===== src/rtl/lsu_mem_initiator.sv =====
// Load/store initiator for the word-indexed data memory: one LOAD/STORE at a time, IDLE->ISSUE(->CAPTURE->WB).
// Optional range check on the word index is enabled with `define LSU_RANGE_CHECK_EN (adds the err port).
module lsu_mem_initiator #(
    parameter logic [5:0] LOAD      = 6'b000100,
    parameter logic [5:0] STORE     = 6'b000101,
    parameter int         MEM_DEPTH = 8
) (
    input  logic        clock,
    input  logic        reset,
    input  logic        req_valid,
    output logic        req_ready,
    input  logic [5:0]  req_opc,
    input  logic [31:0] req_addr,
    input  logic [31:0] req_wdata,
    input  logic [4:0]  req_rd,
    output logic [31:0] mem_address,
    output logic [31:0] mem_datain,
    output logic [5:0]  mem_opc,
    output logic        mem_wea,
    input  logic [31:0] mem_dataout,
    output logic        wb_valid,
    output logic [4:0]  wb_rd,
    output logic [31:0] wb_data,
    output logic        busy
`ifdef LSU_RANGE_CHECK_EN
    ,
    output logic        err
`endif
);

    typedef enum logic [1:0] {
        IDLE,
        ISSUE,
        CAPTURE,
        WB
    } state_t;

    localparam logic [31:0] ADDR_LIMIT = 32'(MEM_DEPTH);

    state_t      state_q;
    state_t      state_d;
    logic        is_load_q;
    logic [4:0]  rd_q;

    logic        accept;
    logic        is_mem_op;
    logic        addr_below_limit;
    logic        addr_ok;
    logic        start_access;

    assign req_ready        = (state_q == IDLE);
    assign busy             = (state_q != IDLE);
    assign accept           = req_valid && req_ready;
    assign is_mem_op        = (req_opc == LOAD) || (req_opc == STORE);
    assign addr_below_limit = (req_addr < ADDR_LIMIT);

`ifdef LSU_RANGE_CHECK_EN
    logic reject_access;
    assign addr_ok       = addr_below_limit;
    assign reject_access = accept && is_mem_op && !addr_ok;
`else
    // Without the check every index goes to the memory unchanged.
    logic unused_range;
    assign unused_range = addr_below_limit;
    assign addr_ok      = 1'b1;
`endif

    assign start_access = accept && is_mem_op && addr_ok;

    // NOTE: sequential state uses non-blocking assignments so every register samples pre-edge values.
    always_ff @(posedge clock) begin
        if (reset) begin
            state_q <= IDLE;
        end else begin
            state_q <= state_d;
        end
    end

    // NOTE: next state gets a default before the case so no path leaves it unassigned (no latch).
    always_comb begin
        state_d = state_q;
        unique case (state_q)
            IDLE:    if (start_access) state_d = ISSUE;
            ISSUE:   state_d = is_load_q ? CAPTURE : IDLE;
            CAPTURE: state_d = WB;
            WB:      state_d = IDLE;
            default: state_d = IDLE;
        endcase
    end

    // Memory controls are registered so they are stable for the whole ISSUE cycle.
    always_ff @(posedge clock) begin
        if (reset) begin
            mem_address <= '0;
            mem_datain  <= '0;
            mem_opc     <= '0;
            mem_wea     <= 1'b0;
            wb_valid    <= 1'b0;
            wb_rd       <= '0;
            wb_data     <= '0;
            is_load_q   <= 1'b0;
            rd_q        <= '0;
`ifdef LSU_RANGE_CHECK_EN
            err         <= 1'b0;
`endif
        end else begin
            wb_valid <= 1'b0;
`ifdef LSU_RANGE_CHECK_EN
            err      <= (state_q == IDLE) && reject_access;
`endif
            unique case (state_q)
                IDLE: begin
                    if (start_access) begin
                        mem_address <= req_addr;
                        mem_datain  <= req_wdata;
                        mem_opc     <= req_opc;
                        mem_wea     <= (req_opc == STORE);
                        is_load_q   <= (req_opc == LOAD);
                        rd_q        <= req_rd;
                    end
                end
                ISSUE: begin
                    mem_opc <= '0;
                    mem_wea <= 1'b0;
                end
                CAPTURE: begin
                    wb_data  <= mem_dataout;
                    wb_rd    <= rd_q;
                    wb_valid <= 1'b1;
                end
                default: begin
                end
            endcase
        end
    end

endmodule


===== config.mk =====
export PLATFORM = asap7
export DESIGN_NAME = lsu_mem_initiator
export DESIGN_NICKNAME = d
export VERILOG_FILES = /design/src/rtl/lsu_mem_initiator.sv
export SDC_FILE = /design/constraint.sdc
export NUM_CORES = 1
export LEC_CHECK = 0
export ABC_AREA = 0
export BUFFER_PORTS_ARGS = -buffer_cell BUFx2_ASAP7_75t_R
export CAP_MARGIN = 20
export CORE_MARGIN = 0.75
export CORE_UTILIZATION = 39
export CORNER = TC
export DETAILED_ROUTE_END_ITERATION = 8
export PLACE_DENSITY = 0.78
export SLEW_MARGIN = 20
export SYNTH_ARGS = -nofsm -noshare
export SYNTH_HDL_FRONTEND = slang
export SYNTH_SLANG_ARGS = --single-unit

===== constraint.sdc =====
# times in ps, capacitances in fF
create_clock -name clock -period 540 [get_ports clock]
set_input_delay 135 -clock clock [delete_from_list [all_inputs] [get_ports clock]]
set_output_delay 135 -clock clock [all_outputs]
set_load 0.5 [all_outputs]

==> results of run 1 <==
[routing by layer]
| metal | track usage, % | vias up | share of wire, % |
|---|---|---|---|
| M7 | 0 | - | 0 |
| M6 | 0 | 0 | 0 |
| M5 | 3.24 | 2 | 4.4 |
| M4 | 6.31 | 90 | 18 |
| M3 | 14.7 | 445 | 40 |
| M2 | 19.9 | 2768 | 37 |
| M1 | - | 2164 | - |
[registers in the layout, summed over array words and instances, names as in the netlist]
register and count:
wb_rd 5, mem_wea 1, mem_opc 6, is_load_q 1
rd_q 5, wb_data 32, mem_datain 32, mem_address 32
state_q 2, wb_valid 1
[layout make-up]
class | count | area share, %
clock buffers | 30 | 5.72
inverters | 118 | 5.83
multi-input cells | 243 | 28.4
flip-flops and latches | 117 | 38.2
well taps | 96 | 3.14
repair buffers | 227 | 18.7
[path summary, 6_finish.rpt]
| check | from | to | slack (ps) | depth (start not counted) |
|---|---|---|---|---|
| setup / recovery | state_q[0] | req_ready | 166 | 3 |
| setup reg to reg | state_q[0] | mem_address[1] | 241 | 5 |
| hold reg to reg | mem_opc[1] | mem_opc[1] | 55 | 1 |
| hold / removal | mem_opc[1] | mem_opc[1] | 55 | 1 |
[logic make-up after synthesis]
group                  Yosys count
buffers and inverters          164
AND/OR/NAND/NOR                 58
AO/OA/AOI/OAI                  185
flip-flops                     117
[power breakdown]
group | internal [mW] | leakage, nW | switching [mW]
Clock | 0.185 | 7.28 | 0.0980
Combinational | 0.0170 | 62.5 | 0.0122
Sequential | 0.262 | 25.6 | 0.000701
[worst max-delay path, delay by kind of cell, from the launching register on]
family                 cells  cell delay (ps)
buffers and inverters      2               52
and+or+nand+nor            1               26
DFF                        1               79
[cells in the mapped netlist (2+ instances only)]
cell type,instances,area (um^2)
BUFx3,4,0.350
AND4x1,2,0.204
NOR2x1,5,0.437
OA211x2,109,12.7
OR3x1,33,2.89
BUFx2,39,2.84
AND3x1,2,0.175
AO21x1,67,5.86
INVx1,117,5.12
NAND2x1,6,0.525
OR4x1,3,0.306
OAI21x1,5,0.583
DFFHQNx1,117,34.1
NAND2x2,3,0.437
BUFx4f,2,0.233
[metrics by stage]
stage / std cells / hold slack (ps) / util (%) / area (um^2) / power [mW]
3_3_place_gp: 801 / 54.2 / 49.3 / 84.2 / 0.299
3_5_place_dp: 801 / 54.2 / 49.3 / 84.2 / 0.299
5_1_grt: 831 / 55.5 / 52.3 / 89.3 / 0.588
2_1_floorplan: 524 / 52.5 / - / 68.2 / 0.282
6_report: 831 / 54.6 / 52.3 / 89.3 / 0.575
4_1_cts: 831 / 54.8 / 52.3 / 89.3 / 0.579
==> impl_results.html, run 1 <==
<table>
<tr><th>Metric</th><th>Value</th></tr>
<tr><th colspan="2">Route</th></tr>
<tr><td>Number of antenna-violating nets in the routed design</td><td>0</td></tr>
<tr><td>Wire length on M2</td><td>587 um</td></tr>
<tr><td>Detail-routed via count per cell</td><td>around 6.6</td></tr>
<tr><td>Iteration-0 DRC Markers</td><td>243</td></tr>
<tr><td>Post-Route WL</td><td>1.57 mm</td></tr>
<tr><td>Total number of vias</td><td>5469</td></tr>
<tr><td>M4 Wirelength</td><td>280 um</td></tr>
<tr><td>M3 wire len</td><td>632 um</td></tr>
<tr><td>Detail-routed net length per standard cell</td><td>1.89 um</td></tr>
<tr><td>DRC violation count after routing</td><td>0</td></tr>
<tr><td>First-pass iteration count of the detailed router</td><td>4</td></tr>
<tr><th colspan="2">Cells and area</th></tr>
<tr><td>Filler cell count in the final layout</td><td>just under 900</td></tr>
<tr><td>Sequential cell area in the final layout</td><td>about 34 um^2</td></tr>
<tr><td>Antenna cell count</td><td>0</td></tr>
<tr><td>Number of nets in the layout</td><td>about 830</td></tr>
<tr><td>Commonest cells after routing, fill and taps aside</td><td>BUFx2, DFFHQNx1, INVx1, OA211x2, AO21x1</td></tr>
<tr><td>Area used by multi-input combinational logic</td><td>~25 um^2</td></tr>
<tr><td>Synth-to-Final Area Change</td><td>30.9%</td></tr>
<tr><td>Share of cells above drive strength 1</td><td>about half</td></tr>
<tr><td>Most common cell after layout, fill and taps aside</td><td>BUFx2</td></tr>
<tr><th colspan="2">Clock tree</th></tr>
<tr><td>Count of hold buffers inserted by post-cts repair</td><td>0</td></tr>
<tr><td>Post-CTS resize count</td><td>0</td></tr>
<tr><td>Clock insertion delay at the later pin of the skew report</td><td>80 ps</td></tr>
<tr><td>H-tree levels</td><td>4</td></tr>
<tr><td>TritonCTS Sinks</td><td>117</td></tr>
<tr><td># Post-CTS Setup Buffers</td><td>0</td></tr>
<tr><td>Cts bufs inserted</td><td>17</td></tr>
<tr><td>Clock Root Buffer</td><td>BUFx4</td></tr>
<tr><td>Longest Clk Path Bufs</td><td>2</td></tr>
<tr><td>CTS tree</td><td>done</td></tr>
<tr><td>Clock input transition at the sequential cells of the worst setup and hold paths</td><td>roughly 13 ps</td></tr>
<tr><th colspan="2">Timing</th></tr>
<tr><td>Transition time at the pin with the least slew margin</td><td>~230 ps</td></tr>
<tr><td>Fmax</td><td>2670 MHz</td></tr>
<tr><td>Crit share post-route</td><td>between 60% and 70%</td></tr>
<tr><td>Post-route minimum period</td><td>approximately 370 ps</td></tr>
<tr><td>Max-slew violation count</td><td>0</td></tr>
<tr><td>Final setup vio count</td><td>0</td></tr>
<tr><td>Worst clock skew</td><td>3.98 ps</td></tr>
<tr><td>Final Hold Viols</td><td>0</td></tr>
<tr><td>TNS Setup</td><td>0 ps</td></tr>
<tr><td>Final critical-path setup slack</td><td>166 ps</td></tr>
<tr><td>Setup repair after global routing missed its margin</td><td>no</td></tr>
<tr><td>Max-slew headroom at the worst pin</td><td>approximately 27%</td></tr>
<tr><th colspan="2">Yosys</th></tr>
<tr><td>Simple-gate portion of the synthesized area</td><td>8.23%</td></tr>
<tr><td>Adder-cell share of the synthesized area</td><td>0%</td></tr>
<tr><td>Post-synthesis cell count</td><td>524</td></tr>
<tr><td>Register bit total from synthesis</td><td>117</td></tr>
<tr><td>Async SR Flop Fraction</td><td>0%</td></tr>
<tr><td>Mean instance size in the synthesized netlist</td><td>between 0.1 and 0.15 um^2</td></tr>
<tr><td>Net count of the mapped netlist</td><td>approximately 630</td></tr>
<tr><td>Compound-gate portion of the synthesized area</td><td>between 20 and 30%</td></tr>
<tr><td>Share of the synthesized netlist area taken by xor and xnor gates</td><td>0%</td></tr>
<tr><td>Sequential element share of the synthesized area</td><td>approximately 50%</td></tr>
<tr><td>Main combinational cell family by area after synthesis</td><td>compound AO/OA/AOI/OAI gates</td></tr>
<tr><td>Count of unique library cells instantiated by Yosys</td><td>25</td></tr>
<tr><td>Flip-flop cell with the highest count after synthesis</td><td>DFFHQNx1</td></tr>
<tr><td>Mapped Area</td><td>slightly below 70 um^2</td></tr>
<tr><td>Warning count from the yosys run</td><td>1</td></tr>
<tr><th colspan="2">Worst setup path</th></tr>
<tr><td>Peak fanout along the critical path</td><td>15</td></tr>
<tr><td>Critical Path, Cell by Cell</td><td>NAND2x2, INVx3, BUFx2</td></tr>
<tr><td>Startpoint-to-endpoint class of the critical path</td><td>flip-flop to output pin</td></tr>
<tr><td>Nature of the critical path startpoint</td><td>flip-flop</td></tr>
<tr><td>CP max stage cell</td><td>DFFHQNx1</td></tr>
<tr><td>Slowest Stage Delay on Critical Path</td><td>around 79 ps</td></tr>
<tr><td>Data arrival time at the worst-slack endpoint</td><td>239 ps</td></tr>
<tr><td>Required @ worst endpoint</td><td>405 ps</td></tr>
<tr><td>Sort of element at the end of the critical path</td><td>output pin</td></tr>
<tr><th colspan="2">Placed design</th></tr>
<tr><td>Final Wtd Congestion</td><td>~0.56</td></tr>
<tr><td>Buffers added on ports</td><td>220</td></tr>
<tr><td>HPWL Detailed</td><td>roughly 1.1 mm</td></tr>
<tr><td>Post-Place Setup Slack</td><td>153 ps</td></tr>
<tr><th colspan="2">Power and ir drop</th></tr>
<tr><td>Leakage power figure</td><td>approximately 95 nW</td></tr>
<tr><td>Peak supply drop</td><td>~2100 uV</td></tr>
<tr><td>Pwr/cell area</td><td>~6400 nW/um^2</td></tr>
<tr><th colspan="2">Floorplan</th></tr>
<tr><td>Area of the core</td><td>about 170 um^2</td></tr>
<tr><td>Width of the chip</td><td>approximately 15 um</td></tr>
<tr><td>Die outline height</td><td>approximately 15 um</td></tr>
<tr><td># IOs</td><td>approximately 220</td></tr>
<tr><td>Floorplan die area</td><td>217 um^2</td></tr>
<tr><td>Cell Rows</td><td>48</td></tr>
<tr><td>Starting density of the core</td><td>about two fifths</td></tr>
<tr><th colspan="2">GRT</th></tr>
<tr><td>Vias in the first global route</td><td>between 5000 and 6000</td></tr>
<tr><td>Overall Global Routing Usage</td><td>8.87%</td></tr>
<tr><td>Remaining global-route overflow</td><td>0</td></tr>
<tr><td>Global-route wire length before repair</td><td>between 2 and 2.5 mm</td></tr>
<tr><td>Largest net degree at the start of global routing</td><td>56</td></tr>
<tr><th colspan="2">Flow run</th></tr>
<tr><td>Number of maximum-capacitance constraint violations</td><td>0</td></tr>
<tr><th colspan="2">Hold path</th></tr>
<tr><td>Path type of the worst min-delay path</td><td>flip-flop to flip-flop</td></tr>
<tr><th colspan="2">Status</th></tr>
<tr><td>Run status</td><td>completed</td></tr>
</table>
Power figures use the tool's default switching activity.
==> inputs of run 2 (changes only) <==
Clock period 540 ps to 350 ps, I/O delays scaled along.
==> run 2 against run 1 <==
Net effect: via count shrank 0.24%; routed wire length rose by 2.2%; die area unchanged; sequential share of layout area fell by 0.72 points; sequential cell count did not move; clock power is 87% higher; total power grew 70%; design area grew 1.9%; worst setup slack lost 150 ps; critical path type unchanged; critical endpoint unchanged; largest power group unchanged.
==> impl_results.html, run 2 (synthesized netlist as in run 1, its figures left out) <==
<table>
<tr><th>Metric</th><th>Value</th></tr>
<tr><th colspan="2">Route</th></tr>
<tr><td>Detail-routed net length per standard cell</td><td>approximately 1.9 um</td></tr>
<tr><td>DRC violation count after routing</td><td>0</td></tr>
<tr><td>Top metal layer carrying routed signals</td><td>M5</td></tr>
<tr><td>M4 Wirelength</td><td>280 um</td></tr>
<tr><td>Wire length on M2</td><td>slightly below 600 um</td></tr>
<tr><td>Total number of vias</td><td>5456</td></tr>
<tr><td>Detail-routed via count per cell</td><td>around 6.5</td></tr>
<tr><td>Number of antenna-violating nets in the routed design</td><td>0</td></tr>
<tr><td>Iteration-0 DRC Markers</td><td>124</td></tr>
<tr><td>Post-Route WL</td><td>1.60 mm</td></tr>
<tr><td>M3 wire len</td><td>between 600 and 700 um</td></tr>
<tr><td>First-pass iteration count of the detailed router</td><td>4</td></tr>
<tr><th colspan="2">Timing</th></tr>
<tr><td>Final setup vio count</td><td>0</td></tr>
<tr><td>Fmax</td><td>approximately 3000 MHz</td></tr>
<tr><td>Transition time at the pin with the least slew margin</td><td>between 150 and 200 ps</td></tr>
<tr><td>TNS Setup</td><td>0 ps</td></tr>
<tr><td>Worst clock skew</td><td>just over 4 ps</td></tr>
<tr><td>Max-slew headroom at the worst pin</td><td>between 50% and 60%</td></tr>
<tr><td>Max-slew violation count</td><td>0</td></tr>
<tr><td>Min Hold Slack</td><td>approximately 22 ps</td></tr>
<tr><td>Setup repair after global routing missed its margin</td><td>no</td></tr>
<tr><td>Post-route minimum period</td><td>roughly 330 ps</td></tr>
<tr><td>Final Hold Viols</td><td>0</td></tr>
<tr><td>Crit share post-route</td><td>95.4%</td></tr>
<tr><th colspan="2">Worst setup path</th></tr>
<tr><td>Peak fanout along the critical path</td><td>19</td></tr>
<tr><td>Setup slack of the most critical reg-to-reg path</td><td>just under 70 ps</td></tr>
<tr><td>Sort of element at the end of the critical path</td><td>output pin</td></tr>
<tr><td>Launching point of the worst reg2reg path</td><td>state_q[1]</td></tr>
<tr><td>Required @ worst endpoint</td><td>263 ps</td></tr>
<tr><td>Data arrival time at the worst-slack endpoint</td><td>about 250 ps</td></tr>
<tr><td>Endpoint of the worst-slack reg-to-reg timing path</td><td>rd_q[0]</td></tr>
<tr><td>Nature of the critical path startpoint</td><td>flip-flop</td></tr>
<tr><td>Depth of the worst register-to-register path</td><td>6</td></tr>
<tr><td>Startpoint-to-endpoint class of the critical path</td><td>flip-flop to output pin</td></tr>
<tr><th colspan="2">GRT</th></tr>
<tr><td>Vias in the first global route</td><td>around 5200</td></tr>
<tr><td>Remaining global-route overflow</td><td>0</td></tr>
<tr><td>Global-route wire length before repair</td><td>2.49 mm</td></tr>
<tr><td>Largest net degree at the start of global routing</td><td>~80</td></tr>
<tr><td>Overall Global Routing Usage</td><td>under 10%</td></tr>
<tr><th colspan="2">Hold path</th></tr>
<tr><td>Path type of the worst min-delay path</td><td>input pin to flip-flop</td></tr>
<tr><td>Hold worst-path end</td><td>is_load_q</td></tr>
<tr><td>HP Start</td><td>reset</td></tr>
<tr><td>Worst Hold Path Cells</td><td>2</td></tr>
<tr><th colspan="2">Flow run</th></tr>
<tr><td>Number of maximum-capacitance constraint violations</td><td>0</td></tr>
<tr><th colspan="2">Clock tree</th></tr>
<tr><td>H-tree levels</td><td>4</td></tr>
<tr><td>Post-CTS resize count</td><td>0</td></tr>
<tr><td>Clock insertion delay at the later pin of the skew report</td><td>about 81 ps</td></tr>
<tr><td>TritonCTS Sinks</td><td>~120</td></tr>
<tr><td>Count of hold buffers inserted by post-cts repair</td><td>0</td></tr>
<tr><td>CTS tree</td><td>done</td></tr>
<tr><td>Clock input transition at the sequential cells of the worst setup and hold paths</td><td>~13 ps</td></tr>
<tr><td>Clock Root Buffer</td><td>BUFx4</td></tr>
<tr><td># Post-CTS Setup Buffers</td><td>0</td></tr>
<tr><td>Cts bufs inserted</td><td>17</td></tr>
<tr><td>Longest Clk Path Bufs</td><td>2</td></tr>
<tr><th colspan="2">Cells and area</th></tr>
<tr><td>Synth-to-Final Area Change</td><td>33.4%</td></tr>
<tr><td>Largest registers</td><td>mem_address x32, mem_datain x32, wb_data x32</td></tr>
<tr><td>Area used by multi-input combinational logic</td><td>around 25 um^2</td></tr>
<tr><td>Antenna cell count</td><td>0</td></tr>
<tr><td>Commonest cells after routing, fill and taps aside</td><td>BUFx2, DFFHQNx1, INVx1, OA211x2, AO21x1</td></tr>
<tr><td>Share of cells above drive strength 1</td><td>roughly half</td></tr>
<tr><td>Number of nets in the layout</td><td>~840</td></tr>
<tr><td>Core utilization of the finished layout</td><td>a little over half</td></tr>
<tr><td>Sequential cell area in the final layout</td><td>between 30 and 40 um^2</td></tr>
<tr><td>Most common cell after layout, fill and taps aside</td><td>BUFx2</td></tr>
<tr><td>Filler cell count in the final layout</td><td>861</td></tr>
<tr><th colspan="2">Placed design</th></tr>
<tr><td>Buffers added on ports</td><td>220</td></tr>
<tr><td>HPWL Detailed</td><td>1.16 mm</td></tr>
<tr><td>Final Wtd Congestion</td><td>around 0.55</td></tr>
<tr><th colspan="2">Floorplan</th></tr>
<tr><td>Starting density of the core</td><td>40.0%</td></tr>
<tr><td>Width of the chip</td><td>14.7 um</td></tr>
<tr><td>Cell Rows</td><td>48</td></tr>
<tr><td>Die outline height</td><td>14.7 um</td></tr>
<tr><td># IOs</td><td>221</td></tr>
<tr><td>Area of the core</td><td>between 150 and 200 um^2</td></tr>
<tr><td>Floorplan die area</td><td>217 um^2</td></tr>
<tr><th colspan="2">Power and ir drop</th></tr>
<tr><td>Peak supply drop</td><td>4540 uV</td></tr>
<tr><td>Leakage power figure</td><td>~99 nW</td></tr>
<tr><td>Pwr/cell area</td><td>about 11000 nW/um^2</td></tr>
<tr><td>Total chip power</td><td>around 1 mW</td></tr>
<tr><th colspan="2">Status</th></tr>
<tr><td>Run status</td><td>completed</td></tr>
</table>
[run 2: cell types whose count changed in the layout (fill, tap and decap cells not counted), sizes merged]
cell  delta
BUF      +5
INV      +1
[run 2: critical path, stage by stage (launching register included)]
cell and delay [ps]:
DFFHQNx1 77, NAND2x2 29, INVx3 26, BUFx2 30
[run 2: power breakdown]
part	switching [mW]	internal [mW]	total (mW)	leakage (nW)
registers	0.00104	0.403	0.404	25.6
logic	0.0192	0.0265	0.0458	63.9
clock network	0.164	0.364	0.528	9.32
[run 2: layout make-up]
type,count,share of cell area [%]
clock buffer,30,6.76
inverter,118,5.72
tap,96,3.08
sequential,117,37.5
multi-input combinational,243,27.9
timing repair buffer,232,19.0
clock inverter,1,0.112
[run 2: worst max path at each step]
stage | start | to | depth (start not counted)
after global routing | state_q[1] | req_ready | 3
after detailed placement | req_opc[4] | mem_opc[0] | 6
final | state_q[1] | req_ready | 3
after CTS | state_q[1] | req_ready | 3
after global placement | req_opc[4] | mem_opc[0] | 6
after floorplan | req_opc[4] | mem_opc[0] | 5
[run 2: layer usage]
metal,up-vias,global-route usage [%]
M1,2175,-
M2,2791,20.2
M3,403,15.3
M4,87,5.97
M5,0,3.48
M6,0,0
M7,-,0
[run 2: stage by stage]
step | instance area, um^2 | instances | worst slack, ps
after CTS | 91.0 | 837 | 12.1
final | 91.0 | 837 | 16.1
after global routing | 91.0 | 837 | 1.08
after global placement | 84.7 | 806 | 44.1
after floorplan | 68.2 | 524 | 87.6
after detailed placement | 84.7 | 806 | 41.8
==> inputs of run 3 (changes only) <==
Settings changed: ABC_AREA 0 to 1, BUFFER_PORTS_ARGS -buffer_cell BUFx2_ASAP7_75t_R to unset, DONT_BUFFER_PORTS set to 1, PLACE_DENSITY 0.78 to 0.67.
==> run 3 against run 2 <==
Net effect: worst setup slack improved by 46 ps; design area decreased by 17%; first-iteration DRC count decreased by 73%; cell count decreased by 26%; sequential cell count unchanged; synthesized cell count decreased by 1.9%; total power decreased by 7.9%; non-clock buffer count decreased by 219; global-route usage decreased by 1.4 points; combinational power decreased by 19%; via count decreased by 24%.
==> impl_results.html, run 3 <==
<table>
<tr><th>Metric</th><th>Value</th></tr>
<tr><th colspan="2">Yosys</th></tr>
<tr><td>Area contributors post-synth</td><td>DFFHQNx1, AOI21x1, OAI21x1</td></tr>
<tr><td>Most frequent cells after synthesis</td><td>DFFHQNx1, INVx1, AOI21x1</td></tr>
<tr><td>Post-synthesis cell count</td><td>roughly 510</td></tr>
<tr><td>Register bit total from synthesis</td><td>~120</td></tr>
<tr><td>Count of unique library cells instantiated by Yosys</td><td>17</td></tr>
<tr><td>Flip-flop cell with the highest count after synthesis</td><td>DFFHQNx1</td></tr>
<tr><td>Async SR Flop Fraction</td><td>0%</td></tr>
<tr><td>Cell with the most instances after synthesis</td><td>DFFHQNx1</td></tr>
<tr><td>Warning count from the yosys run</td><td>1</td></tr>
<tr><td>Mean instance size in the synthesized netlist</td><td>between 0.1 and 0.15 um^2</td></tr>
<tr><td>Biggest area consumer among synthesized cells</td><td>DFFHQNx1</td></tr>
<tr><td>Mapped Area</td><td>between 60 and 70 um^2</td></tr>
<tr><td>Sequential element share of the synthesized area</td><td>roughly half</td></tr>
<tr><td>Net count of the mapped netlist</td><td>624</td></tr>
<tr><td>Post-synth top area share</td><td>49.3%</td></tr>
<tr><th colspan="2">Route</th></tr>
<tr><td>Detail-routed via count per cell</td><td>6.63</td></tr>
<tr><td>Top metal layer carrying routed signals</td><td>M5</td></tr>
<tr><td>Detail-routed net length per standard cell</td><td>2.16 um</td></tr>
<tr><td>First-pass iteration count of the detailed router</td><td>3</td></tr>
<tr><td>Iteration-0 DRC Markers</td><td>34</td></tr>
<tr><td>Post-Route WL</td><td>~1.3 mm</td></tr>
<tr><td>Number of antenna-violating nets in the routed design</td><td>0</td></tr>
<tr><td>M4 Wirelength</td><td>165 um</td></tr>
<tr><td>DRC violation count after routing</td><td>0</td></tr>
<tr><td>Total number of vias</td><td>roughly 4100</td></tr>
<tr><td>Wire length on M2</td><td>490 um</td></tr>
<tr><td>M3 wire len</td><td>around 560 um</td></tr>
<tr><th colspan="2">Clock tree</th></tr>
<tr><td>H-tree levels</td><td>4</td></tr>
<tr><td>CTS tree</td><td>done</td></tr>
<tr><td>TritonCTS Sinks</td><td>roughly 120</td></tr>
<tr><td>Post-CTS resize count</td><td>0</td></tr>
<tr><td>Clock Root Buffer</td><td>BUFx4</td></tr>
<tr><td>Cts bufs inserted</td><td>17</td></tr>
<tr><td>Clock input transition at the sequential cells of the worst setup and hold paths</td><td>approximately 15 ps</td></tr>
<tr><td>Longest Clk Path Bufs</td><td>2</td></tr>
<tr><td>Clock insertion delay at the later pin of the skew report</td><td>82 ps</td></tr>
<tr><td>Count of hold buffers inserted by post-cts repair</td><td>1</td></tr>
<tr><td># Post-CTS Setup Buffers</td><td>0</td></tr>
<tr><th colspan="2">GRT</th></tr>
<tr><td>Largest net degree at the start of global routing</td><td>39</td></tr>
<tr><td>Vias in the first global route</td><td>approximately 4100</td></tr>
<tr><td>Global-route wire length before repair</td><td>2.09 mm</td></tr>
<tr><td>Remaining global-route overflow</td><td>0</td></tr>
<tr><td>Overall Global Routing Usage</td><td>about 7.6%</td></tr>
<tr><th colspan="2">Cells and area</th></tr>
<tr><td>Antenna cell count</td><td>0</td></tr>
<tr><td>Most common cell after layout, fill and taps aside</td><td>DFFHQNx1</td></tr>
<tr><td>Core utilization of the finished layout</td><td>43.2%</td></tr>
<tr><td>Number of nets in the layout</td><td>621</td></tr>
<tr><td>Final non-filler cell area</td><td>around 76 um^2</td></tr>
<tr><td>Largest registers</td><td>mem_address x32, mem_datain x32, wb_data x32</td></tr>
<tr><td>Synth-to-Final Area Change</td><td>9.60%</td></tr>
<tr><td>Share of cells above drive strength 1</td><td>between 20 and 25%</td></tr>
<tr><td>Filler cell count in the final layout</td><td>845</td></tr>
<tr><td>Commonest cells after routing, fill and taps aside</td><td>DFFHQNx1, INVx1, AOI21x1, OAI21x1, OA21x2</td></tr>
<tr><th colspan="2">Worst setup path</th></tr>
<tr><td>Startpoint-to-endpoint class of the critical path</td><td>flip-flop to output pin</td></tr>
<tr><td>Capture point of the critical path</td><td>req_ready</td></tr>
<tr><td>Setup slack of the most critical reg-to-reg path</td><td>76 ps</td></tr>
<tr><td>Endpoint of the worst-slack reg-to-reg timing path</td><td>mem_datain[23]</td></tr>
<tr><td>Required @ worst endpoint</td><td>263 ps</td></tr>
<tr><td>Worst Setup SP</td><td>state_q[0]</td></tr>
<tr><td>Data arrival time at the worst-slack endpoint</td><td>approximately 200 ps</td></tr>
<tr><td>Depth of the worst register-to-register path</td><td>7</td></tr>
<tr><td>Launching point of the worst reg2reg path</td><td>state_q[0]</td></tr>
<tr><td>Sort of element at the end of the critical path</td><td>output pin</td></tr>
<tr><td>Nature of the critical path startpoint</td><td>flip-flop</td></tr>
<tr><td>Peak fanout along the critical path</td><td>5</td></tr>
<tr><th colspan="2">Placed design</th></tr>
<tr><td>Final Wtd Congestion</td><td>roughly 0.55</td></tr>
<tr><td>HPWL Detailed</td><td>approximately 1 mm</td></tr>
<tr><td>Buffers added on ports</td><td>0</td></tr>
<tr><td>Post-Place Setup Slack</td><td>approximately 76 ps</td></tr>
<tr><td>Placed instance area</td><td>around 70 um^2</td></tr>
<tr><th colspan="2">Timing</th></tr>
<tr><td>Final Hold Viols</td><td>0</td></tr>
<tr><td>Max-slew headroom at the worst pin</td><td>roughly 68%</td></tr>
<tr><td>Worst clock skew</td><td>4.94 ps</td></tr>
<tr><td>Setup repair after global routing missed its margin</td><td>no</td></tr>
<tr><td>Final critical-path setup slack</td><td>just over 60 ps</td></tr>
<tr><td>Crit share post-route</td><td>between 80% and 90%</td></tr>
<tr><td>Final setup vio count</td><td>0</td></tr>
<tr><td>Transition time at the pin with the least slew margin</td><td>about 100 ps</td></tr>
<tr><td>Fmax</td><td>3480 MHz</td></tr>
<tr><td>Max-slew violation count</td><td>0</td></tr>
<tr><td>TNS Setup</td><td>0 ps</td></tr>
<tr><td>Post-route minimum period</td><td>roughly 290 ps</td></tr>
<tr><th colspan="2">Floorplan</th></tr>
<tr><td>Floorplan die area</td><td>approximately 220 um^2</td></tr>
<tr><td>Area of the core</td><td>roughly 180 um^2</td></tr>
<tr><td>Starting density of the core</td><td>39.4%</td></tr>
<tr><td>Cell Rows</td><td>a little under 50</td></tr>
<tr><td>Width of the chip</td><td>approximately 15 um</td></tr>
<tr><td># IOs</td><td>221</td></tr>
<tr><td>Die outline height</td><td>between 10 and 15 um</td></tr>
<tr><th colspan="2">Power and ir drop</th></tr>
<tr><td>Pwr/cell area</td><td>roughly 12000 nW/um^2</td></tr>
<tr><td>Peak supply drop</td><td>around 3300 uV</td></tr>
<tr><td>Leakage power figure</td><td>a little under 70 nW</td></tr>
<tr><th colspan="2">Hold path</th></tr>
<tr><td>Path type of the worst min-delay path</td><td>input pin to flip-flop</td></tr>
<tr><th colspan="2">Flow run</th></tr>
<tr><td>Number of maximum-capacitance constraint violations</td><td>0</td></tr>
<tr><th colspan="2">Status</th></tr>
<tr><td>Run status</td><td>completed</td></tr>
</table>
## run 3: cell count changes after synthesis, moves of 5 or more
cell / delta
BUFx2: -18
BUFx3: +6
OAI21x1: +67
AO21x1: -60
OA211x2: -109
OA21x2: +67
OR3x1: -32
AOI21x1: +77
NOR2x1: +5
## run 3: report_power, final
part / internal, mW / leakage, nW / total, mW / switching, mW
clock network: 0.285 / 7.78 / 0.458 / 0.172
registers: 0.403 / 25.6 / 0.406 / 0.00256
logic: 0.0149 / 33.8 / 0.0372 / 0.0223
total: 0.704 / 67.2 / 0.901 / 0.197
## run 3: routing by layer
metal  up-vias  GRT usage, %
M1        1622             -
M2        2057          15.6
M3         306          12.6
M4         140          4.80
M5           0          5.13
M6           0             0
M7           -             0
## run 3: worst min path at each step
stage | slack, ps | start | end | cells after the start
floorplan | 51 | mem_address[0] | mem_address[0] | 1
CTS | 0.8 | reset | wb_valid | 1
global placement | 53 | mem_datain[6] | mem_datain[6] | 1
finish | 9 | req_addr[11] | mem_address[11] | 2
global route | 2 | req_addr[8] | mem_address[8] | 2
detailed placement | 53 | mem_datain[1] | mem_datain[1] | 1
## run 3: logic make-up after synthesis
kind of cell / count (synthesis) / share of synthesized area (%)
AOI/OAI and AO/OA: 225 / 36.2
buffers and inverters: 153 / 11.8
DFF: 117 / 49.3
and+or+nand+nor: 19 / 2.76
## run 3: area by class of cell
cell class / count / area (um^2) / area share (%)
clock buffer: 24 / 4.68 / 6.17
clock inverter: 8 / 0.714 / 0.941
inverter: 118 / 5.23 / 6.90
multi-input combinational: 244 / 27.0 / 35.5
sequential: 117 / 34.1 / 44.9
tap: 98 / 2.86 / 3.76
timing repair buffer: 13 / 1.34 / 1.77
## run 3: metrics by stage
stage                     hold WS, ps  power, mW  instances
final                            8.95      0.901        622
after global routing             2.09      0.925        622
after CTS                       0.837      0.909        621
after detailed placement         53.1      0.454        588
after global placement           52.6      0.454        588
after floorplan                  51.3      0.454        514
## run 3: worst max-delay path, cell delays in order (launching register included)
cell      delay, ps
DFFHQNx1         76
NAND2x2          28
INVx2            12
